==> src/rtl/quant_pack_int8_pkg.sv <==
// Shared fp16 field layout, int8 clip thresholds and the packed output word for quant_pack_int8.
package quant_pack_int8_pkg;

    localparam int FP16_W     = 16;
    localparam int FP16_EXP_W = 5;
    localparam int FP16_MAN_W = 10;

    // Magnitude-field thresholds: 0.5, +127.5 and -128.5.
    localparam logic [FP16_W-2:0] HALF_MAG     = 15'h3800;
    localparam logic [FP16_W-2:0] POS_CLIP_MAG = 15'h57F8;
    localparam logic [FP16_W-2:0] NEG_CLIP_MAG = 15'h5804;

    localparam logic [7:0] INT8_MAX = 8'h7F;
    localparam logic [7:0] INT8_MIN = 8'h80;

    typedef struct packed {
        logic [31:0] data;
        logic [3:0]  keep;
        logic        last;
    } pack_word_t;

    function automatic logic fp16_clipped(input logic [FP16_W-1:0] f);
        return f[FP16_W-1] ? (f[FP16_W-2:0] >= NEG_CLIP_MAG)
                           : (f[FP16_W-2:0] >= POS_CLIP_MAG);
    endfunction

endpackage

==> src/rtl/quant_pack_int8_fp16toint8.sv <==
// Combinational fp16 -> int8 conversion: flush below 0.5, clip at the int8 range, round half up on magnitude.
module fp16toint8
    import quant_pack_int8_pkg::*;
(
    input  logic [FP16_W-1:0] fp,
    output logic [7:0]        q
);

    logic                  sign;
    logic [FP16_EXP_W-1:0] exp_f;
    logic [FP16_MAN_W-1:0] man;
    logic [FP16_W-2:0]     mag_field;
    logic [FP16_MAN_W:0]   mant;
    logic [4:0]            shift;
    logic [7:0]            mag;

    assign sign      = fp[FP16_W-1];
    assign mag_field = fp[FP16_W-2:0];
    assign exp_f     = fp[FP16_W-2 -: FP16_EXP_W];
    assign man       = fp[FP16_MAN_W-1:0];
    assign mant      = {1'b1, man};

    // Keep one fraction bit below the integer point, add one, drop it: round half up.
    // Only meaningful for exponents 14..22, which is all the non-clipped, non-zero range reaches.
    assign shift = 5'd24 - exp_f;
    assign mag   = 8'(({1'b0, mant >> shift} + 12'd1) >> 1);

    always_comb begin
        // NOTE: q gets a default before any branch so always_comb never infers a latch.
        q = '0;
        if (fp16_clipped(fp))
            q = sign ? INT8_MIN : INT8_MAX;
        else if (mag_field < HALF_MAG)
            q = '0;
        else
            q = sign ? 8'(8'd0 - mag) : mag;
    end

endmodule

==> src/rtl/quant_pack_int8.sv <==
// Quantises fp16 elements to int8 and packs four lanes per 32-bit word into a small output FIFO.
// Optional feature macro: QUANT_PACK_SAT_CNT_EN adds a saturating 16-bit clip counter (sat_count).
module quant_pack_int8
    import quant_pack_int8_pkg::*;
#(
    parameter int FIFO_DEPTH = 2
) (
    input  logic              clk,
    input  logic              rst,
    input  logic              in_valid,
    output logic              in_ready,
    input  logic [FP16_W-1:0] in_data,
    input  logic              in_last,
`ifdef QUANT_PACK_SAT_CNT_EN
    output logic [15:0]       sat_count,
`endif
    output logic              out_valid,
    input  logic              out_ready,
    output logic [31:0]       out_data,
    output logic [3:0]        out_keep,
    output logic              out_last
);

    localparam int PTR_W = $clog2(FIFO_DEPTH);
    localparam int CNT_W = PTR_W + 1;

    logic [7:0]       cur_byte;
    logic [2:0][7:0]  pack;
    logic [1:0]       cnt;
    logic             accept;
    logic             flush;
    logic             push;
    logic             pop;
    logic             fifo_full;
    logic             fifo_empty;
    pack_word_t       push_word;
    pack_word_t       head;
    pack_word_t       mem [FIFO_DEPTH];
    logic [PTR_W-1:0] wr_ptr;
    logic [PTR_W-1:0] rd_ptr;
    logic [CNT_W-1:0] count;

    fp16toint8 u_conv (
        .fp (in_data),
        .q  (cur_byte)
    );

    assign fifo_empty = (count == '0);
    assign fifo_full  = (count == CNT_W'(FIFO_DEPTH));
    assign in_ready   = !rst && !fifo_full;
    assign accept     = in_valid && in_ready;
    assign flush      = (cnt == 2'd3) || in_last;
    assign push       = accept && flush;
    assign pop        = out_valid && out_ready;

    always_comb begin
        push_word = '0;
        for (int i = 0; i < 3; i++)
            if (2'(i) < cnt)
                push_word.data[8*i +: 8] = pack[i];
        push_word.data[{cnt, 3'b000} +: 8] = cur_byte;
        case (cnt)
            2'd0:    push_word.keep = 4'b0001;
            2'd1:    push_word.keep = 4'b0011;
            2'd2:    push_word.keep = 4'b0111;
            default: push_word.keep = 4'b1111;
        endcase
        push_word.last = in_last;
    end

    // NOTE: sequential state uses non-blocking assignments so every register samples pre-edge values.
    always_ff @(posedge clk or posedge rst) begin
        if (rst) begin
            cnt    <= '0;
            pack   <= '0;
            wr_ptr <= '0;
            rd_ptr <= '0;
            count  <= '0;
        end else begin
            if (accept) begin
                if (flush) begin
                    cnt <= '0;
                end else begin
                    case (cnt)
                        2'd0:    pack[0] <= cur_byte;
                        2'd1:    pack[1] <= cur_byte;
                        default: pack[2] <= cur_byte;
                    endcase
                    cnt <= cnt + 2'd1;
                end
            end
            if (push)
                wr_ptr <= wr_ptr + 1'b1;
            if (pop)
                rd_ptr <= rd_ptr + 1'b1;
            case ({push, pop})
                2'b10:   count <= count + 1'b1;
                2'b01:   count <= count - 1'b1;
                default: count <= count;
            endcase
        end
    end

    // NOTE: storage is not reset; the cleared count/pointers make stale entries unreachable.
    always_ff @(posedge clk) begin
        if (push)
            mem[wr_ptr] <= push_word;
    end

    // Head is masked to zero when empty so out_* read 0 during and right after reset.
    assign head      = mem[rd_ptr];
    assign out_valid = !fifo_empty;
    assign out_data  = out_valid ? head.data : '0;
    assign out_keep  = out_valid ? head.keep : '0;
    assign out_last  = out_valid ? head.last : 1'b0;

`ifdef QUANT_PACK_SAT_CNT_EN
    always_ff @(posedge clk or posedge rst) begin
        if (rst)
            sat_count <= '0;
        else if (accept && fp16_clipped(in_data) && sat_count != 16'hFFFF)
            sat_count <= sat_count + 16'd1;
    end
`endif

endmodule

==> config.mk <==
export PLATFORM = ihp-sg13g2
export DESIGN_NAME = quant_pack_int8
export DESIGN_NICKNAME = d
export VERILOG_FILES = /design/src/rtl/quant_pack_int8_pkg.sv /design/src/rtl/quant_pack_int8_fp16toint8.sv /design/src/rtl/quant_pack_int8.sv
export SDC_FILE = /design/constraint.sdc
export NUM_CORES = 1
export LEC_CHECK = 0
export ABC_CLOCK_PERIOD_IN_PS = 2390
export BUFFER_PORTS_ARGS = -buffer_cell sg13g2_buf_4
export CAP_MARGIN = 30
export CORE_UTILIZATION = 54
export DETAILED_ROUTE_END_ITERATION = 16
export GPL_ROUTABILITY_DRIVEN = 0
export PLACE_DENSITY = 0.75
export SLEW_MARGIN = 20
export SYNTH_ARGS = -nofsm -noshare
export SYNTH_HDL_FRONTEND = slang
export SYNTH_SLANG_ARGS = --single-unit
==> constraint.sdc <==
create_clock -name clk -period 2.39 [get_ports clk]
set_clock_uncertainty 0.1 [all_clocks]
set_input_delay 0.3585 -clock clk [delete_from_list [all_inputs] [get_ports clk]]
set_output_delay 0.3585 -clock clk [all_outputs]
set_load 0.02 [all_outputs]
==> results of run 1 <==
stage by stage:
step | setup TNS, ns | power (mW)
3_3_place_gp | -0.577 | 5.24
3_5_place_dp | -1.70 | 5.32
4_1_cts | 0 | 6.87
2_1_floorplan | 0 | 4.60
6_report | 0 | 6.83
5_1_grt | 0 | 7.16
final timing paths:
path / from / endpoint / depth (start not counted)
min reg2reg: pack[6] / pack[6] / 2
max in group asynchronous: rst / pack[15] / 4
max reg2reg: count[0] / mem[0][11] / 10
max: in_data[10] / mem[1][20] / 16
min in group asynchronous: rst / rd_ptr / 2
min: out_ready / count[1] / 2
kinds of logic (layout without fill, tap and decap cells):
family	count (synthesis)	after routing	synth area share
other	1	72	0.000657
flip-flops	102	102	0.453
multiplexers	63	63	0.106
buffers and inverters	81	228	0.0631
AO/OA/AOI/OAI	171	171	0.149
AND/OR/NAND/NOR	278	278	0.217
XOR/XNOR	9	9	0.0118
worst max-delay path: cells and delay by family:
kind	cells	cell delay, ns
muxes	1	0.14
AOI/OAI and AO/OA	2	0.28
and+or+nand+nor	7	0.88
buffers and inverters	6	0.63
layer usage:
metal	up-vias	wire length (um)	track usage
Metal5	-	29	0
Metal4	4	982	0.00328
Metal3	181	8910	0.137
Metal2	2555	12000	0.253
Metal1	2852	-	-
flip-flops by register name (all words and copies together), names as in the netlist:
signal and count:
mem 72, pack 24, cnt 2, count 2, rd_ptr 1, wr_ptr 1
power groups by stage:
stage / registers, mW / clock network (mW) / logic [mW]
floorplan: 3.37 / 0 / 1.24
global placement: 3.43 / 0 / 1.80
detailed placement: 3.46 / 0 / 1.86
CTS: 3.44 / 1.54 / 1.89
global route: 3.49 / 1.60 / 2.07
finish: 3.44 / 1.51 / 1.87
cells in the final DEF, fill, tap and decap left out, types with 2 or more instances in the layout:
cell / n
a221oi_1: 7
or2_1: 4
inv_1: 25
nand3_1: 14
buf_4: 62
or3_1: 4
buf_16: 16
a21o_1: 6
tiehi: 72
a21oi_1: 71
nor3_1: 7
buf_2: 9
nor2_2: 2
o21ai_1: 74
and4_1: 4
nor2b_1: 13
nand2_1: 107
a22oi_1: 10
dfrbpq_1: 102
nor4_1: 7
and2_1: 15
a21oi_2: 3
buf_1: 110
and3_1: 8
or4_1: 4
nor2_1: 35
nand2b_1: 48
mux2_1: 61
nand4_1: 3
xor2_1: 3
xnor2_1: 6
buf_8: 5
layout make-up:
type	count	share of cell area
clock buffers	17	0.0550
clock inverters	10	0.00400
inverters	16	0.00653
multi-input cells	521	0.392
flip-flops and latches	102	0.367
tie cells	72	0.0384
repair buffers	185	0.138
==> results.md, run 1 <==
- DR vias/cell: 6.06
- Status: finished with violations
- Number of global-route vias before repair: 5574
- Initial Utilization: 0.554
- Setup ws final: 0.155 ns
- Max H-tree Level: 4
- Post-Place Setup Slack: -0.120 ns
- Register area: 5000 um^2
- Gate power share: 0.274
- Fin cells: 923
- Placed insts: 895
- Critical path class: primary input to flip-flop
- Multi-input gate area: 5340 um^2
- RSZ-0062 raised after global routing: no
- Peak supply drop: 4.22 mV
- Synth warnings: 1
- MaxCap Viol Count: 0
- Worst-Skew Late Latency: 0.30 ns
- Routed Antenna Nets: 0
- Min-Delay Path Class: primary input to flip-flop
- TritonCTS sink count: 102
- Fillcell total: 964
- Violated checks: max-fanout violations
- First DRT Iteration DRCs: 354
- TritonCTS clock tree: done
- N_diodes: 0
- # DRC: 0
- Critical path endpoint category: flip-flop
- Tmin final: 2.24 ns
- Worst-Margin Slew: 0.323 ns
- Wire length per cell: 23.8 um
- Pwr/cell area: 501 nW/um^2
- Total Wirelength: 21900 um
- Overall routing resource usage: 0.0950
- Setup Buffers After CTS: 0
- #FFs+latches synth: 102
- Period Utilization, post-route: 0.935
- Critical Path RT: 2.46 ns
- WP data arrival: 2.31 ns
- Row count: 37
- Reg2reg setup slack: 0.69 ns
- Post-synthesis sequential area ratio: 0.453
- Root buffer cell: buf_8
- Final Hold Fails: 0
- FMAX: 0.447 GHz
- Sequential power share: 0.504
- Die width: 178 um
- Io pins: 60
- Final Setup Violations: 0
- Clk buf depth: 2
- Area contributors post-synth: dfrbpq_1 45%, mux2_1 10%, nand2_1 7.0%
- Max incr delay on CP: 0.21 ns
- Post-synthesis instance total: 705
- Slowest-stage cell, CP: nor4_1
- Switching power: 1.73 mW
- Cell chain of the critical path: buf_4 -> buf_8 -> buf_1 -> nand2b_1 -> nor2b_1 -> nor4_1 -> or4_1 -> nor4_2 -> buf_2 -> buf_1 -> and2_1 -> or4_1 -> a221oi_1 -> buf_2 -> o21ai_1 -> mux2_1
- Critical Path Start Type: primary input
- Gr ovfl total: 0
- Util after Layout: 0.683
- Yosys cell types: 37
- Final slew viol count: 0
- Die Y: 178 um
- Internal cell power: 5.09 mW
- Main flop type after synthesis: dfrbpq_1
- I/O Buffers: 59
- Share of cells above drive strength 1: 0.109
- First-pass GRT wire length: 35400 um
- Clock power frac: 0.222
- Core area: 19900 um^2
- Tap Count: 0
- Layout Nets: 936
- Pins over their fanout limit: 1
- Clk pin slew, worst setup/hold paths: 0.03 ns
- Most common cell in the synthesized netlist: nand2_1
- CTS Buf Count: 17
- Layout area overhead: 23.4%
- DR vias: 5592
- Slew HR: 0.871
- Critical-path maximum fanout: 8
- Post-synth top cells: 107 x nand2_1, 102 x dfrbpq_1, 74 x o21ai_1, 71 x a21oi_1, 61 x mux2_1
- Switching share of total power: 0.254
- Die Area: 31700 um^2
- Hold Worst Slack: 0.126 ns
- Detailed Routing Iterations Pass 1: 4
- # resized after CTS: 0
- Hold-fix buffers, CTS: 0
- Final instance area: 13600 um^2
- Post-DP Area: 12800 um^2
- Share of the synthesized area in the top cell type: 0.453
- Pin count of the biggest net entering global routing: 17
- Mapped Avg Cell Area: 15.7 um^2
- Leakage: 482 nW
- Initial antenna violation count: 0
- Leading area contributor after synthesis: dfrbpq_1
- Post-DP HPWL: 17200 um
- Post-Synthesis Cell Area: 11000 um^2
Note: power is estimated with default switching activity, not from simulation.
==> run 2: changes to the inputs <==
--- a/config.mk
+++ b/config.mk
@@ -5,13 +5,15 @@
 export SDC_FILE = /design/constraint.sdc
 export NUM_CORES = 1
 export LEC_CHECK = 0
+export ABC_AREA = 1
 export ABC_CLOCK_PERIOD_IN_PS = 2390
 export BUFFER_PORTS_ARGS = -buffer_cell sg13g2_buf_4
 export CAP_MARGIN = 30
 export CORE_UTILIZATION = 54
 export DETAILED_ROUTE_END_ITERATION = 16
 export GPL_ROUTABILITY_DRIVEN = 0
-export PLACE_DENSITY = 0.75
+export PLACE_DENSITY = 0.76
+export SKIP_LAST_GASP = 1
 export SLEW_MARGIN = 20
 export SYNTH_ARGS = -nofsm -noshare
 export SYNTH_HDL_FRONTEND = slang
==> run 2 against run 1 <==
  * The run still ends with max-fanout violations unresolved
  * Non-clock buffer count is 14 higher
  * Sequential share of layout area grew 0.22 points
  * Clock power hardly changed
  * Critical path type unchanged
==> results.md, run 2 <==
- N_diodes: 0
- TritonCTS sink count: 102
- Post-DP HPWL: 16900 um
- Internal cell power: 5.49 mW
- Worst-Skew Late Latency: 0.29 ns
- Post-synth top cells: 148 x nand2_1, 102 x dfrbpq_1, 92 x inv_1, 84 x a21oi_1, 80 x o21ai_1
- Reg2reg setup slack: 0.49 ns
- DR vias/cell: 5.65
- #FFs+latches synth: 102
- TritonCTS clock tree: done
- First-pass GRT wire length: 34900 um
- Compound-cell area share of the yosys netlist: 0.155
- Layout area overhead: 28.3%
- Total Wirelength: 21700 um
- Family with the most delay on the worst path: simple AND/OR/NAND/NOR gates
- Most flops, register: mem
- Top routing layer in use: Metal5
- Initial antenna violation count: 0
- Share of the synthesized area in the top cell type: 0.473
- Leakage: 418 nW
- Gr ovfl total: 0
- Die width: 175 um
- Root buffer cell: buf_8
- WP data arrival: 2.38 ns
- Util after Layout: 0.715
- Switching share of total power: 0.291
- Reg-to-Reg Start: count[0]
- Clk buf depth: 2
- Max incr delay on CP: 0.16 ns
- Max H-tree Level: 4
- Pin count of the biggest net entering global routing: 17
- Worst-Margin Slew: 0.398 ns
- Io pins: 60
- Pwr/cell area: 572 nW/um^2
- Critical-path maximum fanout: 8
- Overall routing resource usage: 0.0977
- Period Utilization, post-route: 0.961
- Critical Path RT: 2.47 ns
- Top flop regs: mem (72), pack (24)
- Mapped Avg Cell Area: 13.7 um^2
- Share of cells above drive strength 1: 0.138
- Area contributors post-synth: dfrbpq_1 47%, nand2_1 10%, a21oi_1 7.2%
- Bufs and invs on worst path: 5
- Final Setup Violations: 0
- Worst Setup EP: mem[1][20]
- Gate power share: 0.331
- Reg-to-reg endpoint: mem[0][21]
- Row count: 36
- Final Total Pwr: 7.74 mW
- Layout Nets: 1035
- Max FFs per register: 72
- Critical path endpoint category: flip-flop
- FMAX: 0.436 GHz
- Number of global-route vias before repair: 5610
- Die Area: 30600 um^2
- Tap Count: 0
- Die Y: 175 um
- Routed Antenna Nets: 0
- Worst path depth: 24
- Final Hold Fails: 0
- Largest family of logic cells by synthesized area: simple AND/OR/NAND/NOR gates
- Metal4 wire length: 1130 um
- Main flop type after synthesis: dfrbpq_1
- Cell chain of the critical path: buf_4 -> nor2_2 -> buf_8 -> xnor2_1 -> buf_1 -> nand3_1 -> nor2b_2 -> nor2_2 -> nand3_1 -> buf_4 -> nand2_1 -> nand2b_1 -> nand2_1 -> nand2_2 -> nor2_2 -> nand3_1 -> nand2_1 -> nand3_1 -> nand3_1 -> buf_8 -> nand2_2 -> nand2_2 -> nand2_2 -> nand2_2
- Worst-case reg-to-reg path depth: 11
- Mux share of post-synthesis cell area: 0.0241
- Fillcell total: 941
- Sequential power share: 0.474
- Critical Path Start Type: primary input
- Post-Synthesis Cell Area: 10600 um^2
- I/O Buffers: 59
- Post-synthesis xor/xnor area fraction: 0.0124
- Initial Utilization: 0.557
- Critical path class: primary input to flip-flop
- CTS Buf Count: 17
- Peak supply drop: 7.41 mV
- Clk pin slew, worst setup/hold paths: 0.03 ns
- Tmin final: 2.30 ns
- Slowest-stage cell, CP: xnor2_1
- Post-synthesis sequential area ratio: 0.473
- First DRT Iteration DRCs: 312
- Switching power: 2.25 mW
- Slew HR: 0.841
- Min-Delay Path Class: primary input to flip-flop
- Yosys cell types: 24
- # DRC: 0
- Pins over their fanout limit: 1
- Routed wire length on Metal3: 8560 um
- Simple-gate share of the synthesized area: 0.251
- Fin cells: 1022
- Final slew viol count: 0
- Routed length on Metal2: 12000 um
- Most common cell in the synthesized netlist: nand2_1
- Most frequent cells in the layout: 144 x nand2_1, 118 x buf_1, 102 x inv_1, 102 x dfrbpq_1, 83 x a21oi_1
- Violated checks: max-fanout violations
- Synth warnings: 1
- Commonest non-fill, non-tap cell in the layout: nand2_1
- Leading area contributor after synthesis: dfrbpq_1
- Wire length per cell: 21.2 um
- Placed insts: 989
- Detailed Routing Iterations Pass 1: 5
- Clock power frac: 0.195
- CP startpoint: in_data[10]
- Core area: 18900 um^2
- MaxCap Viol Count: 0
- Status: finished with violations
- Post-synthesis instance total: 770
- DR vias: 5773
==> run 2: changes by cell type after synthesis, moves of 9 or more <==
cell	change
a21oi_1	+13
and2_1	-15
buf_1	-9
inv_1	+77
mux2_1	-47
nand2_1	+41
nand2_2	+25
nand2b_1	-43
nand3_1	+38
nor2_1	+39
==> run 2: worst min path at each step <==
| stage | start | depth (start not counted) | slack [ns] | endpoint |
|---|---|---|---|---|
| after floorplan | mem[1][36] | 2 | 0.17 | mem[1][36] |
| after global placement | mem[1][36] | 2 | 0.18 | mem[1][36] |
| after detailed placement | mem[0][36] | 2 | 0.19 | mem[0][36] |
| after CTS | in_last | 3 | 0.13 | mem[1][0] |
| after global routing | in_last | 3 | 0.15 | mem[1][0] |
| final | in_last | 3 | 0.14 | mem[1][0] |
==> run 2: layer usage <==
metal	up-vias	track usage
Metal5	-	0
Metal4	4	0.00193
Metal3	202	0.138
Metal2	2576	0.266
Metal1	2991	-
==> run 2: final cells by class <==
cell class | instances | area (um^2) | area share
Inverter | 93 | 508 | 0.0375
Multi-Input combinational cell | 529 | 4720 | 0.348
Sequential cell | 102 | 5000 | 0.369
Clock inverter | 10 | 54.4 | 0.00402
Clock buffer | 17 | 749 | 0.0553
Timing Repair Buffer | 199 | 2000 | 0.147
Tie cell | 72 | 523 | 0.0386
==> run 2: timing repair <==
item,in CTS,in global routing
hold buffers,0,0
hold endpoints to repair,0,0
endpoints found under the setup margin,0,40
setup buffers,0,7
gates resized for setup,0,12
==> run 2: power groups by stage <==
| stage | logic (mW) | clock network, mW | registers (mW) |
|---|---|---|---|
| final | 2.56 | 1.51 | 3.67 |
| after floorplan | 1.51 | 0 | 3.59 |
| after global placement | 2.47 | 0 | 3.66 |
| after detailed placement | 2.54 | 0 | 3.69 |
| after CTS | 2.57 | 1.53 | 3.67 |
| after global routing | 2.84 | 1.59 | 3.73 |
==> run 2: metrics by stage <==
| stage | area (um^2) | hold WS (ns) | TNS (ns) | setup slack [ns] |
|---|---|---|---|---|
| after global routing | 13500 | 0.147 | -0.960 | -0.0814 |
| after CTS | 13400 | 0.134 | 0 | 0.147 |
| after floorplan | 11100 | 0.167 | 0 | 0.100 |
| final | 13500 | 0.144 | 0 | 0.0938 |
| after detailed placement | 12600 | 0.186 | -4.05 | -0.160 |
| after global placement | 12600 | 0.185 | -0.667 | -0.0542 |
==> run 2: kinds of logic after synthesis <==
| family | count (synthesis) |
|---|---|
| AOI/OAI and AO/OA | 177 |
| xor gates and xnor gates | 9 |
| buffers and inverters | 138 |
| other | 1 |
| and+or+nand+nor | 329 |
| DFF | 102 |
| muxes | 14 |
==> run 2: worst reg2reg max path, stage by stage (launching register included) <==
cell and delay [ns]:
dfrbpq_1 0.24, inv_1 0.08, a21oi_1 0.11, nand2_1 0.12
a21oi_1 0.18, inv_1 0.12, nor2_1 0.15, buf_2 0.16
buf_1 0.18, buf_1 0.20, nor2_1 0.06, a21oi_1 0.08
==> run 3: changes to the inputs <==
--- a/config.mk
+++ b/config.mk
@@ -12,7 +12,7 @@
 export CORE_UTILIZATION = 54
 export DETAILED_ROUTE_END_ITERATION = 16
 export GPL_ROUTABILITY_DRIVEN = 0
-export PLACE_DENSITY = 0.76
+export PLACE_DENSITY = 0.79
 export SKIP_LAST_GASP = 1
 export SLEW_MARGIN = 20
 export SYNTH_ARGS = -nofsm -noshare
==> run 3 against run 2 <==
  * The run still ends with max-fanout violations unresolved
  * Routed wire length up 0.88%
  * Design area increased by 0.96%
  * Register-to-register slack hardly changed
  * Utilization grew 0.69 points
  * Maximum frequency is 0.73% lower
  * Non-clock buffer count grew 12
  * Flip-flop and latch count is the same
  * Sequential power about the same
  * Critical endpoint is now mem[1][18]
  * Largest power group unchanged
==> results.md, run 3 (synthesized netlist as in run 2, its figures left out) <==
- TNS Setup: 0 ns
- Violated checks: max-fanout violations
- Number of global-route vias before repair: 5575
- Peak supply drop: 6.38 mV
- Bufs and invs on worst path: 4
- Leakage: 425 nW
- Initial Utilization: 0.557
- Core area: 18900 um^2
- I/O Buffers: 59
- Hold-fix buffers, CTS: 0
- Hold Worst Slack: 0.150 ns
- Top flop regs: mem (72), pack (24)
- Critical-path maximum fanout: 7
- Pins over their fanout limit: 1
- TritonCTS sink count: 102
- Io pins: 60
- Clk pin slew, worst setup/hold paths: 0.03 ns
- CTS Buf Count: 17
- Detailed Routing Iterations Pass 1: 5
- Final Setup Violations: 0
- Pin count of the biggest net entering global routing: 17
- MaxCap Viol Count: 0
- Max H-tree Level: 4
- Critical Path Start Type: primary input
- Die Y: 175 um
- Commonest non-fill, non-tap cell in the layout: nand2_1
- Layout Nets: 1047
- Fillcell total: 866
- Min-Delay Path Class: primary input to flip-flop
- Overall routing resource usage: 0.0971
- Die Area: 30600 um^2
- Critical path endpoint category: flip-flop
- GR Metal4 Demand/Resource: 0.00341
- N_diodes: 0
- FMAX: 0.432 GHz
- DR vias/cell: 5.67
- TritonCTS clock tree: done
- WP data arrival: 2.39 ns
- Pwr/cell area: 569 nW/um^2
- Layout area overhead: 29.6%
- Critical Path RT: 2.47 ns
- Register area: 5000 um^2
- DR vias: 5865
- Initial antenna violation count: 0
- Wire length per cell: 21.1 um
- Post-DP HPWL: 17100 um
- Multi-input gate area: 4720 um^2
- # DRC: 0
- Final Hold Fails: 0
- Metal3 Track Usage GR: 0.133
- Gr ovfl total: 0
- Tmin final: 2.31 ns
- Row count: 36
- Die width: 175 um
- Most flops, register: mem
- Share of cells above drive strength 1: 0.136
- Tap Count: 0
- Family with the most delay on the worst path: simple AND/OR/NAND/NOR gates
- Worst-Margin Slew: 0.434 ns
- Slew HR: 0.827
- RSZ-0062 raised after global routing: yes
- Routed Antenna Nets: 0
- First DRT Iteration DRCs: 386
- Root buffer cell: buf_8
- First-pass GRT wire length: 34900 um
- Status: finished with violations
- Period Utilization, post-route: 0.968
- Final Total Pwr: 7.78 mW
- Slowest-stage cell, CP: nand3_1
- Util after Layout: 0.722
- Max incr delay on CP: 0.20 ns
- Total Wirelength: 21800 um
- Clk buf depth: 2
- Most frequent cells in the layout: 140 x nand2_1, 131 x buf_1, 102 x inv_1, 102 x dfrbpq_1, 84 x a21oi_1
- Worst-Skew Late Latency: 0.30 ns
- Critical path class: primary input to flip-flop
- Max FFs per register: 72
- Most crowded layer after global routing: Metal2
- Metal2 GRT Util: 0.269
- Cell chain of the critical path: buf_16 -> nor2_2 -> xnor2_1 -> buf_2 -> buf_1 -> nand2_1 -> nand2_1 -> nand2_1 -> nor2_2 -> nand3_1 -> nor2_1 -> nand3_1 -> nand2_2 -> nand3_1 -> buf_2 -> nand3_1 -> nand3_1 -> nand2_2 -> nand2_2 -> o21ai_1 -> nand2_1 -> nand2_1
- Final slew viol count: 0
-- run 3: cell count changes in the layout (fill, tap and decap cells not counted), sizes merged --
cell / delta
buf: +12
-- run 3: metrics by stage --
stage / cells / cell area, um^2 / setup WS, ns
after floorplan: 841 / 11100 / 0.100
after global placement: 991 / 12600 / -0.0636
after detailed placement: 991 / 12600 / -0.162
after CTS: 1018 / 13400 / 0.143
after global routing: 1034 / 13700 / -0.0815
final: 1034 / 13700 / 0.0768
-- run 3: routing by layer --
| metal | up-vias | wire (um) |
|---|---|---|
| Metal3 | 206 | 8460 |
| Metal1 | 3022 | - |
| Metal4 | 5 | 1060 |
| Metal5 | - | 25 |
| Metal2 | 2632 | 12300 |
-- run 3: where the power goes --
group          total (mW)  switching [mW]  internal, mW
logic                2.60            1.50          1.09
clock network        1.51           0.500          1.01
registers            3.67           0.265          3.40
total                7.78            2.27          5.51
-- run 3: what timing repair did --
action | in CTS | in global routing
endpoints found under the setup margin | 0 | 41
resized for setup | 0 | 24
setup buffers | 0 | 16
-- run 3: final cells by class --
cell class,instances,area share
tie,72,0.0382
clock inverter,10,0.00398
multi-input combinational,529,0.345
sequential,102,0.365
inverter,93,0.0372
clock buffer,17,0.0548
timing repair buffer,211,0.156
-- run 3: path summary, 6_finish.rpt --
kind / startpoint / to / slack, ns / depth (start not counted)
setup / recovery: in_data[10] / mem[1][18] / 0.08 / 22
hold / removal: in_last / mem[1][0] / 0.15 / 3
setup reg to reg: count[0] / mem[1][34] / 0.48 / 10
hold reg to reg: mem[1][27] / mem[1][27] / 0.20 / 2
max in group asynchronous: rst / pack[14] / 1.46 / 4
min in group asynchronous: rst / pack[17] / 0.42 / 3
-- run 3: worst register-to-register path: cells and delay by family, from the launching register on --
| family | cells | stage delay [ns] |
|---|---|---|
| buf+inv | 4 | 0.60 |
| compound gates | 3 | 0.34 |
| flops | 1 | 0.23 |
| simple gates | 3 | 0.53 |
